This run uses the IHP SG13G2 PDK with a modified .lib file. The gates' delay, capacitance and power values were changed, so the results differ from those of the original IHP SG13G2. The other PDK files (.lef, .gds, wire RC) are unchanged.

## src/rtl/heq_master_sequencer.sv

```systemverilog
// Frame sequencer for the histogram equalizer: steps HIST -> CDF -> DIV, owns the
// shared scratch-memory port, and traps engines that stall with a per-phase watchdog.
`timescale 1ns/1ps
module heq_master_sequencer #(
    parameter int          PHASE_TIMEOUT   = 1000000,
    parameter int          TO_W            = 20,
    parameter logic [15:0] LAST_INPUT_ADDR = 16'd16383
) (
    input  logic           clock,
    input  logic           reset,
    input  logic           go,
    input  logic           abort,
    input  logic           input_mem_loaded,
    input  logic [15:0]    hist_input_raddr,
    input  logic           histogram_computation_done,
    input  logic           cdf_done,
    input  logic           divider_done,
    output logic           start_histogram,
    output logic           start_cdf,
    output logic           start_divider,
    output logic           input_mem_read_finished,
    input  logic           hist_sc_WE,
    input  logic [15:0]    hist_sc_waddr,
    input  logic [127:0]   hist_sc_wdata,
    input  logic [15:0]    hist_sc_raddr0,
    input  logic [15:0]    hist_sc_raddr1,
    input  logic           cdf_sc_WE,
    input  logic [15:0]    cdf_sc_waddr,
    input  logic [127:0]   cdf_sc_wdata,
    input  logic [15:0]    cdf_sc_raddr0,
    input  logic [15:0]    cdf_sc_raddr1,
    input  logic           div_sc_WE,
    input  logic [15:0]    div_sc_waddr,
    input  logic [127:0]   div_sc_wdata,
    input  logic [15:0]    div_sc_raddr0,
    input  logic [15:0]    div_sc_raddr1,
    output logic           sc_WE,
    output logic [15:0]    sc_waddr,
    output logic [127:0]   sc_wdata,
    output logic [15:0]    sc_raddr0,
    output logic [15:0]    sc_raddr1,
    output logic           busy,
    output logic           frame_done,
    output logic           error,
    output logic [1:0]     error_code,
    output logic           illegal_write,
    output logic [2:0]     phase
);

    typedef enum logic [2:0] {
        S_IDLE  = 3'd0,
        S_HIST  = 3'd1,
        S_CDF   = 3'd2,
        S_DIV   = 3'd3,
        S_DONE  = 3'd4,
        S_ERROR = 3'd5
    } state_t;

    typedef enum logic [1:0] {
        OWN_NONE = 2'd0,
        OWN_HIST = 2'd1,
        OWN_CDF  = 2'd2,
        OWN_DIV  = 2'd3
    } owner_t;

    state_t            state;
    state_t            next_state;
    owner_t            owner;
    owner_t            next_owner;
    logic [TO_W-1:0]   wdog;
    logic [TO_W-1:0]   next_wdog;
    logic [1:0]        next_code;
    logic              next_rf;
    logic [2:0]        next_start;
    logic              in_phase;
    logic              phase_done;
    logic              timed_out;

    assign in_phase  = (state == S_HIST) || (state == S_CDF) || (state == S_DIV);
    assign timed_out = in_phase && (wdog == TO_W'(PHASE_TIMEOUT - 1));

    always_comb begin
        phase_done = 1'b0;
        case (state)
            S_HIST:  phase_done = histogram_computation_done;
            S_CDF:   phase_done = cdf_done;
            S_DIV:   phase_done = divider_done;
            default: phase_done = 1'b0;
        endcase
    end

    always_ff @(posedge clock or negedge reset) begin
        if (!reset) state <= S_IDLE;
        else        state <= next_state;
    end

    // Abort beats a done flag, which beats the watchdog.
    always_comb begin
        next_state = state;
        if (abort) begin
            next_state = S_IDLE;
        end else begin
            case (state)
                S_IDLE:  if (go && input_mem_loaded) next_state = S_HIST;
                S_HIST:  if (phase_done) next_state = S_CDF;
                         else if (timed_out) next_state = S_ERROR;
                S_CDF:   if (phase_done) next_state = S_DIV;
                         else if (timed_out) next_state = S_ERROR;
                S_DIV:   if (phase_done) next_state = S_DONE;
                         else if (timed_out) next_state = S_ERROR;
                S_DONE:  next_state = S_IDLE;
                S_ERROR: next_state = S_ERROR;
                default: next_state = S_IDLE;
            endcase
        end
    end

    always_comb begin
        next_start = {next_state == S_DIV, next_state == S_CDF, next_state == S_HIST};
        case (next_state)
            S_HIST:  next_owner = OWN_HIST;
            S_CDF:   next_owner = OWN_CDF;
            S_DIV:   next_owner = OWN_DIV;
            default: next_owner = OWN_NONE;
        endcase
        next_wdog = '0;
        if (in_phase && (next_state == state)) next_wdog = wdog + TO_W'(1);
        next_code = error_code;
        if (abort) next_code = 2'd0;
        else if ((next_state == S_ERROR) && (state != S_ERROR)) next_code = state[1:0];
        next_rf = (state == S_HIST) && (next_state == S_HIST) &&
                  (input_mem_read_finished || (hist_input_raddr == LAST_INPUT_ADDR));
    end

    always_ff @(posedge clock or negedge reset) begin
        if (!reset) begin
            start_histogram         <= 1'b0;
            start_cdf               <= 1'b0;
            start_divider           <= 1'b0;
            owner                   <= OWN_NONE;
            wdog                    <= '0;
            error_code              <= 2'd0;
            input_mem_read_finished <= 1'b0;
        end else begin
            start_histogram         <= next_start[0];
            start_cdf               <= next_start[1];
            start_divider           <= next_start[2];
            owner                   <= next_owner;
            wdog                    <= next_wdog;
            error_code              <= next_code;
            input_mem_read_finished <= next_rf;
        end
    end

    // Sticky: any write enable from an engine that does not own the port.
    always_ff @(posedge clock or negedge reset) begin
        if (!reset) begin
            illegal_write <= 1'b0;
        end else if ((hist_sc_WE && (owner != OWN_HIST)) ||
                     (cdf_sc_WE  && (owner != OWN_CDF))  ||
                     (div_sc_WE  && (owner != OWN_DIV))) begin
            illegal_write <= 1'b1;
        end
    end

    always_comb begin
        sc_WE     = 1'b0;
        sc_waddr  = '0;
        sc_wdata  = '0;
        sc_raddr0 = '0;
        sc_raddr1 = '0;
        case (owner)
            OWN_HIST: begin
                sc_WE     = hist_sc_WE;
                sc_waddr  = hist_sc_waddr;
                sc_wdata  = hist_sc_wdata;
                sc_raddr0 = hist_sc_raddr0;
                sc_raddr1 = hist_sc_raddr1;
            end
            OWN_CDF: begin
                sc_WE     = cdf_sc_WE;
                sc_waddr  = cdf_sc_waddr;
                sc_wdata  = cdf_sc_wdata;
                sc_raddr0 = cdf_sc_raddr0;
                sc_raddr1 = cdf_sc_raddr1;
            end
            OWN_DIV: begin
                sc_WE     = div_sc_WE;
                sc_waddr  = div_sc_waddr;
                sc_wdata  = div_sc_wdata;
                sc_raddr0 = div_sc_raddr0;
                sc_raddr1 = div_sc_raddr1;
            end
            default: ;
        endcase
    end

    assign busy       = in_phase;
    assign frame_done = (state == S_DONE);
    assign error      = (state == S_ERROR);
    assign phase      = state;

endmodule

```

## config.mk

```make
export PLATFORM = ihp-sg13g2
export DESIGN_NAME = heq_master_sequencer
export DESIGN_NICKNAME = d
export VERILOG_FILES = /design/src/rtl/heq_master_sequencer.sv
export SDC_FILE = /design/constraint.sdc
export NUM_CORES = 1
export LEC_CHECK = 0
export BUFFER_PORTS_ARGS = -buffer_cell sg13g2_buf_4
export CELL_PAD_IN_SITES_DETAIL_PLACEMENT = 0
export CELL_PAD_IN_SITES_GLOBAL_PLACEMENT = 1
export CORE_AREA = 18 18 238 241
export DETAILED_ROUTE_END_ITERATION = 6
export DIE_AREA = 0 0 256 259
export LIB_FILES = /design/modified/sg13g2_stdcell_typ_1p20V_25C.lib
export PLACE_DENSITY = 0.73
export SLEW_MARGIN = 20
export SYNTH_ARGS = -nofsm -noshare
export SYNTH_HDL_FRONTEND = slang
export SYNTH_SLANG_ARGS = --single-unit
```

## constraint.sdc

```tcl
create_clock -name clock -period 2.2 [get_ports clock]
set_input_delay 0.22 -clock clock [delete_from_list [all_inputs] [get_ports clock]]
set_output_delay 0.22 -clock clock [all_outputs]
set_load 0.1 [all_outputs]
```

## ihp-sg13g2_excerpts/config.mk

```make
# From ihp-sg13g2/config.mk (excerpt)
# A value set with ?= is a default, which the design's own settings replace.
export DONT_USE_CELLS += \
sg13g2_lgcp_1 \
sg13g2_sighold \
sg13g2_slgcp_1 \
sg13g2_dfrbp_2
export MIN_ROUTING_LAYER    ?= Metal2
export MAX_ROUTING_LAYER    ?= Metal5
```

## ihp-sg13g2_excerpts/tech.lef

```lef
# From ihp-sg13g2/lef/sg13g2_tech.lef (excerpt)
LAYER Metal2
  TYPE ROUTING ;
  DIRECTION VERTICAL ;
  PITCH 0.48 ;
  WIDTH 0.20 ;
END Metal2
LAYER Metal3
  TYPE ROUTING ;
  DIRECTION HORIZONTAL ;
  PITCH 0.42 ;
  WIDTH 0.20 ;
END Metal3
LAYER Metal4
  TYPE ROUTING ;
  DIRECTION VERTICAL ;
  PITCH 0.48 ;
  WIDTH 0.20 ;
END Metal4
LAYER Metal5
  TYPE ROUTING ;
  DIRECTION HORIZONTAL ;
  PITCH 0.42 ;
  WIDTH 0.20 ;
END Metal5
# From ihp-sg13g2/lef/sg13g2_stdcell.lef (excerpt)
SITE CoreSite
  CLASS CORE ;
  SIZE 0.48 BY 3.78 ;
END CoreSite
```

## ihp-sg13g2_excerpts/setRC.tcl

```tcl
# From ihp-sg13g2/setRC.tcl (excerpt)
# Resistance in kohm and capacitance in pF, per um of wire. Final timing uses extracted values instead.
set_layer_rc -layer Metal2 -resistance 2.53519E-03 -capacitance 1.69121E-04
set_layer_rc -layer Metal3 -resistance 1.54329E-03 -capacitance 1.82832E-04
set_layer_rc -layer Metal4 -resistance 6.31424E-04 -capacitance 1.66454E-04
set_layer_rc -layer Metal5 -resistance 6.84051E-04 -capacitance 8.57431E-05
set_wire_rc -signal -resistance 2.07259E-03 -capacitance 1.73072E-04
set_wire_rc -clock -resistance 2.48603E-03 -capacitance 1.44812E-04
```

## ihp-sg13g2_excerpts/modified/cells.lib

```liberty
/* modified .lib: these are not the original PDK's values */
/* Excerpt of the modified library that the flow read. Cells: for some kinds of gate, the type with
   the most instances after synthesis of the first run. It also covers part of the worst setup path
   after synthesis of the first run. Some of that path's arcs have their delay table, with only the
   index points near the path's slews and loads. Of an arc's conditions, only those that set its
   delay on the path are kept. Further tables are examples, with their first few index points only.
   Everything else is left out. */
/* /design/modified/sg13g2_stdcell_typ_1p20V_25C.lib (modified) */
library (sg13g2_stdcell_typ_1p20V_25C) {
  delay_model : table_lookup;
  capacitive_load_unit (1,pf);
  leakage_power_unit : "1pW";
  time_unit : "1ns";
  voltage_unit : "1V";
  nom_voltage : 1.2;
  power_lut_template (POWER_7x7ds1) {
    variable_1 : input_transition_time;
    variable_2 : total_output_net_capacitance;
  }
  lu_table_template (TIMING_DELAY_7x7ds1) {
    variable_1 : input_net_transition;
    variable_2 : total_output_net_capacitance;
  }
  power_lut_template (passive_POWER_7x1ds1) {
    variable_1 : input_transition_time;
  }
  cell (sg13g2_a221oi_1) {
    area : 14.5152;
    pin (Y) {
      direction : "output";
      function : "!((A1*A2)+(B1*B2)+C1)";
      timing () {
        related_pin : "C1";
        timing_sense : negative_unate;
        timing_type : combinational;
        when : "(!A1 * !A2 * B1 * !B2)";
        cell_fall (TIMING_DELAY_7x7ds1) {
          index_1 ("0.6408, 1.263");
          index_2 ("0.001, 0.0234");
          values ( \
            "0.127739, 0.351756", \
            "0.161407, 0.481738" \
          );
        }
      }
    }
    pin (A1) {
      direction : "input";
      capacitance : 0.00210625;
      rise_capacitance : 0.00208829;
      fall_capacitance : 0.00212421;
    }
    pin (A2) {
      direction : "input";
      capacitance : 0.00213175;
      rise_capacitance : 0.00216604;
      fall_capacitance : 0.00209747;
    }
    pin (B1) {
      direction : "input";
      capacitance : 0.00207642;
      rise_capacitance : 0.00207051;
      fall_capacitance : 0.00208232;
    }
    pin (B2) {
      direction : "input";
      capacitance : 0.00214462;
      rise_capacitance : 0.00219053;
      fall_capacitance : 0.00209872;
    }
    pin (C1) {
      direction : "input";
      capacitance : 0.00202769;
      rise_capacitance : 0.00208269;
      fall_capacitance : 0.00197269;
    }
  }
  cell (sg13g2_a22oi_1) {
    area : 10.8486;
    cell_leakage_power : 302.726;
    pin (Y) {
      direction : "output";
      function : "!((A1*A2)+(B1*B2))";
      internal_power () {
        related_pin : "B2";
        rise_power (POWER_7x7ds1) {
          index_1 ("0.0186, 0.0966, 0.174");
          index_2 ("0.001, 0.0234, 0.039");
          values ( \
            "0.00169018, 0.00184978, 0.00184208", \
            "0.00151722, 0.00170209, 0.00174155", \
            "0.00155145, 0.00168941, 0.00168384" \
          );
        }
      }
    }
    pin (A1) {
      direction : "input";
      capacitance : 0.00220356;
      rise_capacitance : 0.0021872;
      fall_capacitance : 0.00221992;
    }
    pin (A2) {
      direction : "input";
      capacitance : 0.00219794;
      rise_capacitance : 0.00223441;
      fall_capacitance : 0.00216147;
    }
    pin (B1) {
      direction : "input";
      capacitance : 0.00215689;
      rise_capacitance : 0.00225429;
      fall_capacitance : 0.0020595;
    }
    pin (B2) {
      direction : "input";
      capacitance : 0.00214093;
      rise_capacitance : 0.00218594;
      fall_capacitance : 0.00209592;
    }
  }
  cell (sg13g2_and2_1) {
    area : 9.072;
    cell_leakage_power : 224.304;
    pin (X) {
      direction : "output";
      function : "(A*B)";
    }
    pin (A) {
      direction : "input";
      capacitance : 0.0022883;
      rise_capacitance : 0.00228993;
      fall_capacitance : 0.00228667;
    }
    pin (B) {
      direction : "input";
      capacitance : 0.00228251;
      rise_capacitance : 0.00233055;
      fall_capacitance : 0.00223447;
    }
  }
  cell (sg13g2_and2_2) {
    area : 10.8864;
    pin (X) {
      direction : "output";
      function : "(A*B)";
      timing () {
        related_pin : "B";
        timing_sense : positive_unate;
        timing_type : combinational;
        cell_rise (TIMING_DELAY_7x7ds1) {
          index_1 ("0.0186, 0.0966");
          index_2 ("0.001, 0.0468");
          values ( \
            "0.127845, 0.243043", \
            "0.177579, 0.293821" \
          );
        }
      }
    }
    pin (A) {
      direction : "input";
      capacitance : 0.00228478;
      rise_capacitance : 0.00228838;
      fall_capacitance : 0.00228117;
    }
    pin (B) {
      direction : "input";
      capacitance : 0.0022979;
      rise_capacitance : 0.00235027;
      fall_capacitance : 0.00224553;
    }
  }
  cell (sg13g2_buf_1) {
    area : 7.2576;
    cell_leakage_power : 146.722;
    pin (X) {
      direction : "output";
      function : "A";
    }
    pin (A) {
      direction : "input";
      capacitance : 0.00187861;
      rise_capacitance : 0.00190297;
      fall_capacitance : 0.00185426;
    }
  }
  cell (sg13g2_buf_2) {
    area : 9.072;
    pin (X) {
      direction : "output";
      function : "A";
      timing () {
        related_pin : "A";
        timing_sense : positive_unate;
        timing_type : combinational;
        cell_rise (TIMING_DELAY_7x7ds1) {
          index_1 ("0.0966, 0.174, 0.3294, 0.6408");
          index_2 ("0.001, 0.0468");
          values ( \
            "0.129977, 0.228965", \
            "0.163649, 0.264696", \
            "0.212381, 0.319307", \
            "0.279302, 0.399971" \
          );
        }
      }
    }
    pin (A) {
      direction : "input";
      capacitance : 0.00217399;
      rise_capacitance : 0.00221029;
      fall_capacitance : 0.00213768;
    }
  }
  cell (sg13g2_dfrbpq_1) {
    area : 48.9888;
    cell_leakage_power : 678.986;
    pin (Q) {
      direction : "output";
      function : "IQ";
      timing () {
        related_pin : "CLK";
        timing_sense : non_unate;
        timing_type : rising_edge;
        cell_rise (TIMING_DELAY_7x7ds1) {
          index_1 ("0.0186, 0.0966, 0.174");
          index_2 ("0.0648, 0.108");
          values ( \
            "0.373784, 0.506475", \
            "0.415857, 0.548636", \
            "0.444191, 0.576929" \
          );
        }
      }
    }
    pin (CLK) {
      direction : "input";
      capacitance : 0.00193878;
      rise_capacitance : 0.00207854;
      fall_capacitance : 0.00177571;
      internal_power () {
        rise_power (passive_POWER_7x1ds1) {
          index_1 ("0.0186, 0.0966");
          values ( \
            "0.00740136, 0.00714254" \
          );
        }
      }
    }
    pin (D) {
      direction : "input";
      capacitance : 0.000993734;
      rise_capacitance : 0.000986671;
      fall_capacitance : 0.0010008;
    }
    pin (RESET_B) {
      direction : "input";
      capacitance : 0.00356066;
      rise_capacitance : 0.00356761;
      fall_capacitance : 0.00355487;
    }
    ff (IQ,IQN) {
      clear : "RESET_B'";
      clocked_on : "CLK";
      next_state : "D";
    }
  }
  cell (sg13g2_inv_1) {
    area : 5.4432;
    cell_leakage_power : 94.5048;
    pin (Y) {
      direction : "output";
      function : "!(A)";
      timing () {
        related_pin : "A";
        timing_sense : negative_unate;
        timing_type : combinational;
        cell_fall (TIMING_DELAY_7x7ds1) {
          index_1 ("0.0186, 0.0966, 0.174");
          index_2 ("0.001, 0.0234");
          values ( \
            "0.0324106, 0.117602", \
            "0.0646852, 0.192095", \
            "0.0821631, 0.247589" \
          );
        }
      }
    }
    pin (A) {
      direction : "input";
      capacitance : 0.00286745;
      rise_capacitance : 0.0029192;
      fall_capacitance : 0.00281571;
    }
  }
  cell (sg13g2_mux2_1) {
    area : 18.144;
    cell_leakage_power : 455.727;
    pin (X) {
      direction : "output";
      function : "(!S*A0)+(S*A1)";
      timing () {
        related_pin : "A0";
        timing_sense : positive_unate;
        timing_type : combinational;
        cell_rise (TIMING_DELAY_7x7ds1) {
          index_1 ("0.0186, 0.0966, 0.174");
          index_2 ("0.001, 0.0234");
          values ( \
            "0.112756, 0.213546", \
            "0.163441, 0.264706", \
            "0.197932, 0.300472" \
          );
        }
      }
      internal_power () {
        related_pin : "S";
        rise_power (POWER_7x7ds1) {
          index_1 ("0.0186, 0.0966");
          index_2 ("0.001, 0.0234");
          values ( \
            "0.0058999, 0.00614729", \
            "0.00584053, 0.00607537" \
          );
        }
      }
    }
    pin (A0) {
      direction : "input";
      capacitance : 0.00275274;
      rise_capacitance : 0.00279478;
      fall_capacitance : 0.0027107;
    }
    pin (A1) {
      direction : "input";
      capacitance : 0.00285576;
      rise_capacitance : 0.00289763;
      fall_capacitance : 0.0028139;
    }
    pin (S) {
      direction : "input";
      capacitance : 0.00499981;
      rise_capacitance : 0.00504562;
      fall_capacitance : 0.00495399;
    }
  }
  cell (sg13g2_nand2_1) {
    area : 7.2576;
    cell_leakage_power : 190.115;
    pin (Y) {
      direction : "output";
      function : "!(A*B)";
      timing () {
        related_pin : "A";
        timing_sense : negative_unate;
        timing_type : combinational;
        cell_rise (TIMING_DELAY_7x7ds1) {
          index_1 ("0.0186, 0.0966, 0.174");
          index_2 ("0.001, 0.0234");
          values ( \
            "0.027716, 0.10597", \
            "0.0533208, 0.158006", \
            "0.0660987, 0.199236" \
          );
        }
      }
    }
    pin (A) {
      direction : "input";
      capacitance : 0.00193357;
      rise_capacitance : 0.00196152;
      fall_capacitance : 0.00190563;
    }
    pin (B) {
      direction : "input";
      capacitance : 0.00199534;
      rise_capacitance : 0.00207434;
      fall_capacitance : 0.00191633;
    }
  }
  cell (sg13g2_nor2_1) {
    area : 7.2576;
    cell_leakage_power : 177.456;
    pin (Y) {
      direction : "output";
      function : "!(A+B)";
      timing () {
        related_pin : "A";
        timing_sense : negative_unate;
        timing_type : combinational;
        cell_rise (TIMING_DELAY_7x7ds1) {
          index_1 ("0.0186, 0.0966, 0.174");
          index_2 ("0.039, 0.0648, 0.108");
          values ( \
            "0.312608, 0.488946, 0.784305", \
            "0.350004, 0.527056, 0.822787", \
            "0.383687, 0.560854, 0.856863" \
          );
        }
      }
    }
    pin (A) {
      direction : "input";
      capacitance : 0.00264539;
      rise_capacitance : 0.0026206;
      fall_capacitance : 0.00267019;
    }
    pin (B) {
      direction : "input";
      capacitance : 0.00253958;
      rise_capacitance : 0.00260371;
      fall_capacitance : 0.00247545;
    }
  }
  cell (sg13g2_o21ai_1) {
    area : 9.072;
    cell_leakage_power : 165.898;
    pin (Y) {
      direction : "output";
      function : "!((A1+A2)*B1)";
      timing () {
        related_pin : "A1";
        timing_sense : negative_unate;
        timing_type : combinational;
        cell_rise (TIMING_DELAY_7x7ds1) {
          index_1 ("0.0186, 0.0966");
          index_2 ("0.001, 0.0234, 0.039");
          values ( \
            "0.119646, 0.400292, 0.592461", \
            "0.170673, 0.458297, 0.650973" \
          );
        }
      }
    }
    pin (A1) {
      direction : "input";
      capacitance : 0.00293325;
      rise_capacitance : 0.00301384;
      fall_capacitance : 0.00285266;
    }
    pin (A2) {
      direction : "input";
      capacitance : 0.00290632;
      rise_capacitance : 0.00306896;
      fall_capacitance : 0.00274368;
    }
    pin (B1) {
      direction : "input";
      capacitance : 0.00279238;
      rise_capacitance : 0.00287067;
      fall_capacitance : 0.00271409;
    }
  }
  cell (sg13g2_or2_1) {
    area : 9.072;
    cell_leakage_power : 245.875;
    pin (X) {
      direction : "output";
      function : "(A+B)";
      timing () {
        related_pin : "A";
        timing_sense : positive_unate;
        timing_type : combinational;
        cell_rise (TIMING_DELAY_7x7ds1) {
          index_1 ("0.0186, 0.0966, 0.174");
          index_2 ("0.001, 0.0234");
          values ( \
            "0.0648217, 0.140692", \
            "0.10756, 0.184032", \
            "0.135122, 0.212594" \
          );
        }
      }
    }
    pin (A) {
      direction : "input";
      capacitance : 0.00246875;
      rise_capacitance : 0.0024593;
      fall_capacitance : 0.00247819;
    }
    pin (B) {
      direction : "input";
      capacitance : 0.00229712;
      rise_capacitance : 0.00234896;
      fall_capacitance : 0.00224527;
    }
  }
  cell (sg13g2_xor2_1) {
    area : 14.5152;
    cell_leakage_power : 460.194;
    pin (X) {
      direction : "output";
      function : "(A^B)";
      timing () {
        related_pin : "A";
        timing_sense : non_unate;
        timing_type : combinational;
        cell_rise (TIMING_DELAY_7x7ds1) {
          index_1 ("0.0186, 0.0966, 0.174");
          index_2 ("0.001, 0.0234");
          values ( \
            "0.071646, 0.232614", \
            "0.106554, 0.272996", \
            "0.127917, 0.306989" \
          );
        }
      }
    }
    pin (A) {
      direction : "input";
      capacitance : 0.00517074;
      rise_capacitance : 0.00523229;
      fall_capacitance : 0.00510919;
    }
    pin (B) {
      direction : "input";
      capacitance : 0.00462205;
      rise_capacitance : 0.00469509;
      fall_capacitance : 0.00454901;
    }
  }
}
```

# results with the modified .lib
After elaboration in Yosys (flattened, before gate mapping) --
Index checks and enable logic that the tools add are counted.
Word-level totals: flip-flop bits (word level) 32, output and inout bits 190
Operators by class: reduce and logical (&&, ||, !) cells 16, equal/unequal tests 19, $add $sub $neg 1, mux-type cells 17
Operators with widths (count):
- 128-bit case mux with 3 select lines | 1
- 16-bit case mux with 3 select lines | 3
- 20-bit by 1-bit adder with 20-bit output, second input constant | 1
- 20-bit == test, second input constant | 1
- 20-bit 2-to-1 mux | 1
- 3-bit 2-to-1 mux | 6
- 16-bit by 14-bit == test with 1-bit output, second input constant | 1
- 3-bit case mux with 5 select lines | 1
- 3-bit by 2-bit == test with 1-bit output, second input constant | 4
- 3-bit == test, second input constant | 3
- 1-bit logical AND | 9
- 3-bit by 1-bit == test with 1-bit output, second input constant | 2
- 1-bit case mux with 3 select lines | 2
- 2-bit case mux with 3 select lines | 1
- 1-bit logical OR | 5
- 2-bit == test, second input constant | 2
- 2-bit 2-to-1 mux | 2
- 2-bit != test, second input constant | 2
- 3-bit == test | 1
- 3-bit logical NOT | 1
- 3-bit != test, second input constant | 1
- 2-bit by 1-bit == test with 1-bit output, second input constant | 1
- 2-bit by 1-bit != test with 1-bit output, second input constant | 1
- 2-bit nonzero test | 1

Depth between registers and ports, before layout --
Gate-level depths: netlist of the first run.
word-level depth 12, gate-level depth with buffers 12, depth with buffers taken out 8

Worst setup path before layout of the first run --
No wires, ideal clock.
kind register to register, from reg state[0] (netlist: phase[0]), to reg input_mem_read_finished, data required time 2.058 ns, arrival time 2.684 ns, stages on the path, launching flop included 9, slack -0.627 ns, path buffers 2, setup time 0.142 ns, cells stage by stage dfrbpq_1 buf_2 inv_1 nor2_1 a221oi_1 a221oi_1 buf_2 and2_2 and4_1
Between the ends: elaborated cells on any way between the ends 19, classes of those cells eq/ne: 5; mux: 8; reduce/logical: 6
RTL lines:
- from (decl) | line 66 | state_t state;
- from (signal assigned) | line 94 | else state <= next_state;
- 3-bit == test
- via error | line 44 | output logic error,
- 3-bit case mux with 5 select lines | line 103 | case (state)
- 3-bit 2-to-1 mux | line 100 | if (abort) begin
- 3-bit by 1-bit == test with 1-bit output | line 131 | next_rf = (state == S_HIST) && (next_state == S_HIST) &&
- via next_start[0] | line 74 | logic [2:0] next_start;
- 1-bit logical AND (2 in series) | line 131
- via next_rf | line 73 | logic next_rf;
- to (signal assigned) | line 151 | input_mem_read_finished <= next_rf;
- to (decl) | line 21 | output logic input_mem_read_finished,
The timed path passes the listed nets, and every way through them passes these cells. A chain may end at the register's enable or synchronous reset.

Final worst setup path of the first run --
from reg owner[0], to out sc_wdata[45]
Between the ends: cells in the longest elaborated chain, start to end 2, elaborated cells on any way between the ends 4, classes of those cells eq/ne: 3; mux: 1
RTL lines:
- from (decl) | line 68 | owner_t owner;
- from (signal assigned) | line 148 | owner <= next_owner;
- 2-bit == test / 2-bit by 1-bit == test with 1-bit output (equally long branches) | line 172 | case (owner)
- 128-bit case mux with 3 select lines (*) | line 172
- to (decl) | line 39 | output logic [127:0] sc_wdata,
Every way passes the cells marked *; elsewhere a longest branch is shown, timed or not.

Cells and area after synthesis of the first run, for the excerpt's cell types --
Cells by type:
- inv_1 | count 185, area 1007.0 um^2
- a22oi_1 | count 179, area 1941.9 um^2
- mux2_1 | count 177, area 3211.5 um^2
- buf_1 | count 67, area 486.3 um^2
- dfrbpq_1 | count 31, area 1518.7 um^2
- nor2_1 | count 29, area 210.5 um^2
- o21ai_1 | count 14, area 127.0 um^2
- xor2_1 | count 12, area 174.2 um^2
- nand2_1 | count 12, area 87.1 um^2
- and2_1 | count 5, area 45.4 um^2
- buf_2 | count 4, area 36.3 um^2
- or2_1 | count 3, area 27.2 um^2
- a221oi_1 | count 2, area 29.0 um^2
- and2_2 | count 1, area 10.9 um^2
- other types (18) | count 71, area 840.1 um^2
- all cells | count 792, area 9752.9 um^2

Slew, load and delay along the worst setup path after synthesis of the first run --
No wires, ideal clock.
Start of the path: kind register to register, launch clock arrival 0.0000 ns
Arc by arc:
- dfrbpq_1 | pins CLK -> Q, transitions rise -> rise, slew at the input 0.0000 ns, load 0.1072 pF, cell delay 0.4940 ns, arrival at the output 0.4940 ns
- buf_2 | pins A -> X, transitions rise -> rise, slew at the input 0.4874 ns, load 0.0233 pF, cell delay 0.3018 ns, arrival at the output 0.7958 ns
- inv_1 | pins A -> Y, transitions rise -> fall, slew at the input 0.1007 ns, load 0.0122 pF, cell delay 0.1304 ns, arrival at the output 0.9262 ns
- nor2_1 | pins A -> Y, transitions fall -> rise, slew at the input 0.0943 ns, load 0.1036 pF, cell delay 0.7914 ns, arrival at the output 1.7176 ns
- a221oi_1 | pins C1 -> Y, transitions rise -> fall, slew at the input 1.0127 ns, load 0.0068 pF, cell delay 0.2206 ns, arrival at the output 1.9382 ns
- a221oi_1 | pins A1 -> Y, transitions fall -> rise, slew at the input 0.2390 ns, load 0.0022 pF, cell delay 0.2172 ns, arrival at the output 2.1554 ns
- buf_2 | pins A -> X, transitions rise -> rise, slew at the input 0.1224 ns, load 0.0103 pF, cell delay 0.1616 ns, arrival at the output 2.3169 ns
- and2_2 | pins B -> X, transitions rise -> rise, slew at the input 0.0518 ns, load 0.0033 pF, cell delay 0.1548 ns, arrival at the output 2.4717 ns
- and4_1 | pins C -> X, transitions rise -> rise, slew at the input 0.0407 ns, load 0.0010 pF, cell delay 0.2126 ns, arrival at the output 2.6843 ns
End of the path: arrival time 2.6843 ns, data required time 2.0577 ns, slack -0.6266 ns

# results with the modified .lib
==> results of run 1 <==
-- critical path: cells and delay by family (launching register included) --
family          cells  cell delay, ps
compound gates      1             120
buf+inv             4             930
flops               1             260
mux                 1             320
-- layout make-up --
type	instances	area, um2
clock buffer	15	258
fill	2989	26600
inverter	187	1040
multi-input combinational	495	6620
sequential	31	1520
timing repair buffer	879	12000
-- sequential cells by signal (all words and copies together) (netlist names) --
signal                   count
start_cdf                    1
start_histogram              1
phase                        3
start_divider                1
owner                        1
error_code                   2
illegal_write                1
input_mem_read_finished      1
wdog                        20
-- Yosys cell counts --
cell	number	share of area, %
sg13g2_buf_2	4	0.37
sg13g2_dfrbpq_1	31	16
sg13g2_and3_1	2	0.26
sg13g2_nand2_1	12	0.89
sg13g2_and4_2	1	0.17
sg13g2_xor2_1	12	1.8
sg13g2_nand3_1	6	0.56
sg13g2_a221oi_1	2	0.30
sg13g2_nand2b_1	9	0.84
sg13g2_nor3_1	3	0.28
sg13g2_and4_1	3	0.45
sg13g2_buf_1	67	5.0
sg13g2_buf_8	4	0.97
sg13g2_a21oi_2	2	0.30
sg13g2_nor2_1	29	2.2
sg13g2_nand2b_2	1	0.15
sg13g2_inv_1	185	10
sg13g2_o21ai_1	14	1.3
sg13g2_mux2_1	177	33
sg13g2_nor2b_1	5	0.47
sg13g2_xnor2_1	7	1.0
sg13g2_nor4_1	3	0.33
sg13g2_a22oi_1	179	20
sg13g2_inv_2	2	0.15
sg13g2_and2_2	1	0.11
sg13g2_or2_1	3	0.28
sg13g2_nor2_2	1	0.11
sg13g2_nand4_1	9	1.0
sg13g2_nand3b_1	3	0.39
sg13g2_and2_1	5	0.47
sg13g2_a21oi_1	6	0.56
sg13g2_buf_4	4	0.60
-- routing by layer --
metal   routed length, um  part of all wire [%]  vias to the layer above  global-route usage (%)
Metal5                  4                0.0063                        -                       0
Metal4               1730                   2.7                        2                   0.351
Metal3              28700                    45                      217                    19.2
Metal2              33000                    52                     4148                    28.9
Metal1                  -                     -                     4393                       -
-- timing repair --
action                     4_1_cts  5_1_grt
gates resized for setup         13       45
setup buffers                    1        4
pin swaps                        0        4
setup endpoints to repair       95      166
-- metrics by stage --
stage	setup slack, ps	instances	hold WS [ps]
after floorplan	-66.3	792	328
after global placement	57.7	1587	311
after detailed placement	12.5	1587	320
after CTS	-0.835	1603	160
after global routing	-40.2	1607	154
final	120	1607	163
-- cells by family after synthesis --
| logic type | count (synthesis) | share of synthesized area, % |
|---|---|---|
| multiplexers | 177 | 32.9 |
| AO/OA/AOI/OAI | 203 | 22.4 |
| AND/OR/NAND/NOR | 96 | 8.91 |
| buffers and inverters | 266 | 17.4 |
| XOR/XNOR | 19 | 2.83 |
| flip-flops | 31 | 15.6 |
-- path summary, 6_finish.rpt --
kind,start,end,slack (ps)
min in group asynchronous,reset,phase[0],240
min reg2reg,illegal_write,illegal_write,320
min,abort,error_code[1],160
max in group asynchronous,reset,wdog[16],1310
max,owner[0],sc_wdata[45],120
max reg2reg,phase[0],wdog[8],140
-- power by group --
part | switching, uW | internal [uW]
Combinational | 1570 | 727
Clock | 136 | 216
Sequential | 4.97 | 518
Total | 1710 | 1460
==> impl_metrics.sql, run 1 <==
INSERT INTO impl_metrics (metric_group, metric, value, unit) VALUES
('power_and_ir_drop', 'power.ir.vdd_worst', '2.63', 'mV'),
('drt', 'vias', '8760', ''),
('clock_network', 'worst_setup_hold_path_clk_slew', '30', 'ps'),
('worst_setup_path', 'startpoint_type', 'flop', ''),
('worst_setup_path', 'critical_path_peak_fanout', '8', ''),
('drt', 'remaining_drc_errors', '0', ''),
('yosys', 'mappedNetlistNets', '1347', ''),
('final_layout', 'num_antenna_cells', '0', ''),
('placement', 'io_buffers', '744', ''),
('drt', 'detail_route.first_pass.iterations', '5', ''),
('worst_setup_path', 'slowest_stage', 'sg13g2_mux2_1', ''),
('yosys', 'synth_cells', '792', ''),
('die', 'std_cell_rows', '58', ''),
('power_and_ir_drop', 'total_leakage_power', '4.15', 'uW'),
('power_and_ir_drop', 'total_design_power', '3170', 'uW'),
('final_layout', 'final_layout_size_suffix_gt1_share', '52.1', '%'),
('drt', 'drtAntennaViolNets', '0', ''),
('power_and_ir_drop', 'power_per_standard_cell_area', '148', 'mW/mm2'),
('clock_network', 'cts-buffers-inserted', '9', ''),
('drt', 'via_cell_ratio', '5.45', ''),
('worst_hold_path', 'min_path_type', 'input pin to flop', ''),
('die', 'fp.dieArea', '0.0663', 'mm2'),
('grt', 'grt_start_max_net_pins', '9', ''),
('worst_setup_path', 'delay_of_the_slowest_cell_on_the_worst_path', '320', 'ps'),
('timing', 'setup_viol', '0', ''),
('final_layout', 'final_nets', '2158', ''),
('placement', 'placer_congestion', '0.628', ''),
('timing', 'worstMarginPinSlew', '337', 'ps'),
('placement', 'postPlaceCellArea', '0.0209', 'mm2'),
('final_layout', 'post-route-cell-area', '0.0215', 'mm2'),
('yosys', 'ys_seq_area_share', '15.6', '%'),
('clock_network', 'max-clock-path-buffers', '2', ''),
('worst_setup_path', 'number_of_cells_traversed_by_the_worst_register_to_register_path', '11', ''),
('die', 'die_y', '259', 'um'),
('clock_network', 'number_of_hold_buffers_added_after_cts', '0', ''),
('yosys', 'synth.cell_area', '0.00976', 'mm2'),
('clock_network', 'cts_sinks', '31', ''),
('clock_network', 'cts_root_buf', 'sg13g2_buf_8', ''),
('clock_network', 'worst_skew_pair.late_latency', '230', 'ps'),
('drt', 'drt-initial-drc-count', '438', ''),
('timing', 'timing_max_transition_violations_final', '0', ''),
('timing', 'fmax', '481', 'MHz'),
('worst_setup_path', 'critPathArrivalTime', '1860', 'ps'),
('die', 'initial_core_util', '20.3', '%'),
('grt', 'grt_antenna_before_repair', '0', ''),
('clock_network', 'cts_htree_levels', '3', ''),
('placement', 'place.detailed.hpwl', '58.9', 'mm'),
('die', 'io_pins', '745', ''),
('die', 'core_region_area', '0.0481', 'mm2'),
('final_layout', 'finalCoreUtilization', '44.7', '%'),
('drt', 'wire_per_inst', '39.5', 'um'),
('grt', 'gr_usage_total', '11.8', '%'),
('grt', 'grt_pass1_wl', '83.3', 'mm'),
('timing', 'fin_tns_setup', '0', 'ps'),
('grt', 'grt_pass1_vias', '9037', ''),
('yosys', 'post_synth_num_cell_types', '32', ''),
('timing', 'post-route-period-util', '94.5', '%'),
('final_layout', 'layout.cells.most_common', 'sg13g2_buf_4', ''),
('worst_setup_path', 'critical_path_required', '1980', 'ps'),
('timing', 'setup_repair_after_global_routing_missed_its_margin', 'true', ''),
('worst_setup_path', 'critical_path_class', 'flop to primary output', ''),
('yosys', 'syn-mean-instance-area', '12.3', 'um2'),
('outcome', 'run_status', 'finished clean', ''),
('die', 'tapCellCount', '0', ''),
('yosys', 'synth_warnings', '1', ''),
('drt', 'detail_route.wirelength', '63.4', 'mm'),
('timing', 'finalHoldViolCount', '0', ''),
('final_layout', 'top_library_cells_by_usage_in_the_layout_fill_and_taps_aside', 'sg13g2_buf_4 (743), sg13g2_inv_1 (185), sg13g2_a22oi_1 (179)', ''),
('die', 'die-width', '256', 'um'),
('flow_run', 'drv.max_cap_violation_count', '0', ''),
('timing', 'drv_fanout', '0', ''),
('worst_setup_path', 'critPathCaptureType', 'primary output', ''),
('grt', 'grt_residual_overflow', '0', ''),
('timing', 'fin_crit', '2080', 'ps'),
('clock_network', 'clock_tree_from_tritoncts', 'built', ''),
('worst_setup_path', 'critical_path.cell_chain', 'buf_1 > buf_2 > mux2_1 > a22oi_1 > inv_1 > buf_4', ''),
('timing', 'slew_headroom', '86.5', '%'),
('final_layout', 'synth_to_final_area_change', '120', '%'),
('worst_hold_path', 'min_path_cells', '2', ''),
('timing', 'finalClockSkew', '2.46', 'ps'),
('yosys', 'synth.ff_latch_count', '31', '');
Note: power is estimated with default switching activity, not from simulation.
==> run 2, diff against run 1 <==
MAX_ROUTING_LAYER = Metal4   (was default)
# results with the modified .lib
==> run 2 against run 1 <==
Routed wire length grew 0.13%. Critical endpoint is now sc_wdata[13]. Setup slack improved by 14 ps. Clock-buffer cell count unchanged. Design area is essentially flat. Die area did not move. Sequential power about the same. Largest cell class unchanged.
==> impl_metrics.sql, run 2 (synthesized netlist as in run 1, its figures left out) <==
INSERT INTO impl_metrics (metric_group, metric, value, unit) VALUES
('worst_setup_path', 'critPathArrivalTime', '1850', 'ps'),
('grt', 'grt_pass1_vias', '9137', ''),
('die', 'std_cell_rows', '58', ''),
('timing', 'fin_crit', '2070', 'ps'),
('timing', 'drv_fanout', '0', ''),
('clock_network', 'number_of_hold_buffers_added_after_cts', '0', ''),
('die', 'die_y', '259', 'um'),
('drt', 'wire_per_inst', '39.5', 'um'),
('timing', 'setup_viol', '0', ''),
('final_layout', 'layout.cells.most_common', 'sg13g2_buf_4', ''),
('timing', 'fin_hold_ws', '163', 'ps'),
('outcome', 'run_status', 'finished clean', ''),
('die', 'core_region_area', '0.0481', 'mm2'),
('timing', 'slew_headroom', '86.6', '%'),
('power_and_ir_drop', 'power.ir.vdd_worst', '2.63', 'mV'),
('final_layout', 'top_library_cells_by_usage_in_the_layout_fill_and_taps_aside', 'sg13g2_buf_4 (744), sg13g2_inv_1 (185), sg13g2_a22oi_1 (179)', ''),
('timing', 'fin_tns_setup', '0', 'ps'),
('grt', 'grt_start_max_net_pins', '9', ''),
('timing', 'post_layout_worst_setup_margin', '134', 'ps'),
('drt', 'route.layer.metal2.wl', '32.5', 'mm'),
('worst_setup_path', 'critical_path_peak_fanout', '8', ''),
('clock_network', 'max-clock-path-buffers', '2', ''),
('placement', 'placer_congestion', '0.794', ''),
('timing', 'post-route-period-util', '93.9', '%'),
('final_layout', 'finalCoreUtilization', '44.7', '%'),
('drt', 'dr_wl_metal3', '28.9', 'mm'),
('final_layout', 'largest_register_ffs', '20', ''),
('worst_setup_path', 'critical_path_class', 'flop to primary output', ''),
('timing', 'worstMarginPinSlew', '337', 'ps'),
('power_and_ir_drop', 'power_per_standard_cell_area', '148', 'mW/mm2'),
('clock_network', 'worst_skew_pair.late_latency', '230', 'ps'),
('placement', 'pre_cts_slack', '12.5', 'ps'),
('timing', 'fmax', '484', 'MHz'),
('placement', 'place.detailed.hpwl', '58.9', 'mm'),
('clock_network', 'clock_tree_from_tritoncts', 'built', ''),
('clock_network', 'cts_root_buf', 'sg13g2_buf_8', ''),
('drt', 'via_cell_ratio', '5.48', ''),
('clock_network', 'cts-buffers-inserted', '9', ''),
('drt', 'vias', '8814', ''),
('die', 'io_pins', '745', ''),
('die', 'initial_core_util', '20.3', '%'),
('final_layout', 'final_nets', '2158', ''),
('grt', 'grt_antenna_before_repair', '0', ''),
('timing', 'finalClockSkew', '2.45', 'ps'),
('drt', 'detail_route.first_pass.iterations', '5', ''),
('worst_setup_path', 'critPathCaptureType', 'primary output', ''),
('die', 'fp.dieArea', '0.0663', 'mm2'),
('clock_network', 'cts_sinks', '31', ''),
('grt', 'grt_residual_overflow', '0', ''),
('final_layout', 'synth_to_final_area_change', '120', '%'),
('drt', 'drtAntennaViolNets', '0', ''),
('worst_setup_path', 'startpoint_type', 'flop', ''),
('grt', 'gr_usage_total', '16.4', '%'),
('timing', 'timing_max_transition_violations_final', '0', ''),
('clock_network', 'worst_setup_hold_path_clk_slew', '30', 'ps'),
('die', 'die-width', '256', 'um'),
('placement', 'post-place-cells', '1587', ''),
('worst_hold_path', 'min_path_type', 'input pin to flop', ''),
('drt', 'wl_metal4', '2.12', 'mm'),
('drt', 'detail_route.wirelength', '63.5', 'mm'),
('grt', 'grt_pass1_wl', '83.5', 'mm'),
('drt', 'remaining_drc_errors', '0', ''),
('final_layout', 'num_antenna_cells', '0', ''),
('die', 'tapCellCount', '0', ''),
('timing', 'setup_repair_after_global_routing_missed_its_margin', 'true', ''),
('worst_setup_path', 'critical_path_required', '1980', 'ps'),
('final_layout', 'finalNonFillerCells', '1607', ''),
('final_layout', 'final_layout_size_suffix_gt1_share', '52.0', '%'),
('clock_network', 'cts_htree_levels', '3', ''),
('final_layout', 'largest-register', 'wdog', ''),
('power_and_ir_drop', 'total_leakage_power', '4.15', 'uW'),
('drt', 'drt-initial-drc-count', '463', ''),
('placement', 'io_buffers', '744', ''),
('flow_run', 'drv.max_cap_violation_count', '0', ''),
('timing', 'finalHoldViolCount', '0', '');
[run 2: routing by layer]
layer | GRT usage [%] | up-vias | part of all wire, %
Metal1 | - | 4394 | -
Metal2 | 28.8 | 4196 | 51
Metal3 | 19.2 | 224 | 45
Metal4 | 0.411 | 0 | 3.3
Metal5 | - | - | 0
[run 2: path summary, 6_finish.rpt]
check / start / endpoint / slack [ps] / depth (start not counted)
max: owner[0] / sc_wdata[13] / 130 / 6
min: abort / error_code[1] / 160 / 2
max reg2reg: wdog[2] / wdog[8] / 140 / 11
min reg2reg: illegal_write / illegal_write / 320 / 1
max in group asynchronous: reset / wdog[19] / 1300 / 3
min in group asynchronous: reset / phase[0] / 240 / 1
[run 2: through the flow]
step                power (uW)  instance area, um2
floorplan                 1950                9860
global placement          2780               20900
detailed placement        2790               20900
CTS                       3160               21300
global route              3320               21500
finish                    3170               21500
[run 2: where the power goes]
group / internal [uW] / switching, uW / total, uW
combinational: 727 / 1570 / 2290
clock: 216 / 136 / 355
sequential: 518 / 4.88 / 523
[run 2: critical path: stages (launching register included)]
cell             delay (ps)
sg13g2_dfrbpq_2         260
sg13g2_buf_2            250
sg13g2_buf_2            260
sg13g2_mux2_1           280
sg13g2_a22oi_1          110
sg13g2_inv_1            180
sg13g2_buf_4            260
[run 2: layout make-up]
type                            instances  area [um2]
Multi-Input combinational cell        495        6620
Fill cell                            2988       26600
Timing Repair Buffer                  879       12000
Clock buffer                           15         258
Inverter                              187        1040
Sequential cell                        31        1520
[run 2: timing repair]
| item | 4_1_cts | 5_1_grt |
|---|---|---|
| pin swaps | 0 | 4 |
| cloned | 0 | 0 |
| setup buffers | 1 | 4 |
| setup endpoints to repair | 95 | 166 |
| gates resized for setup | 13 | 44 |
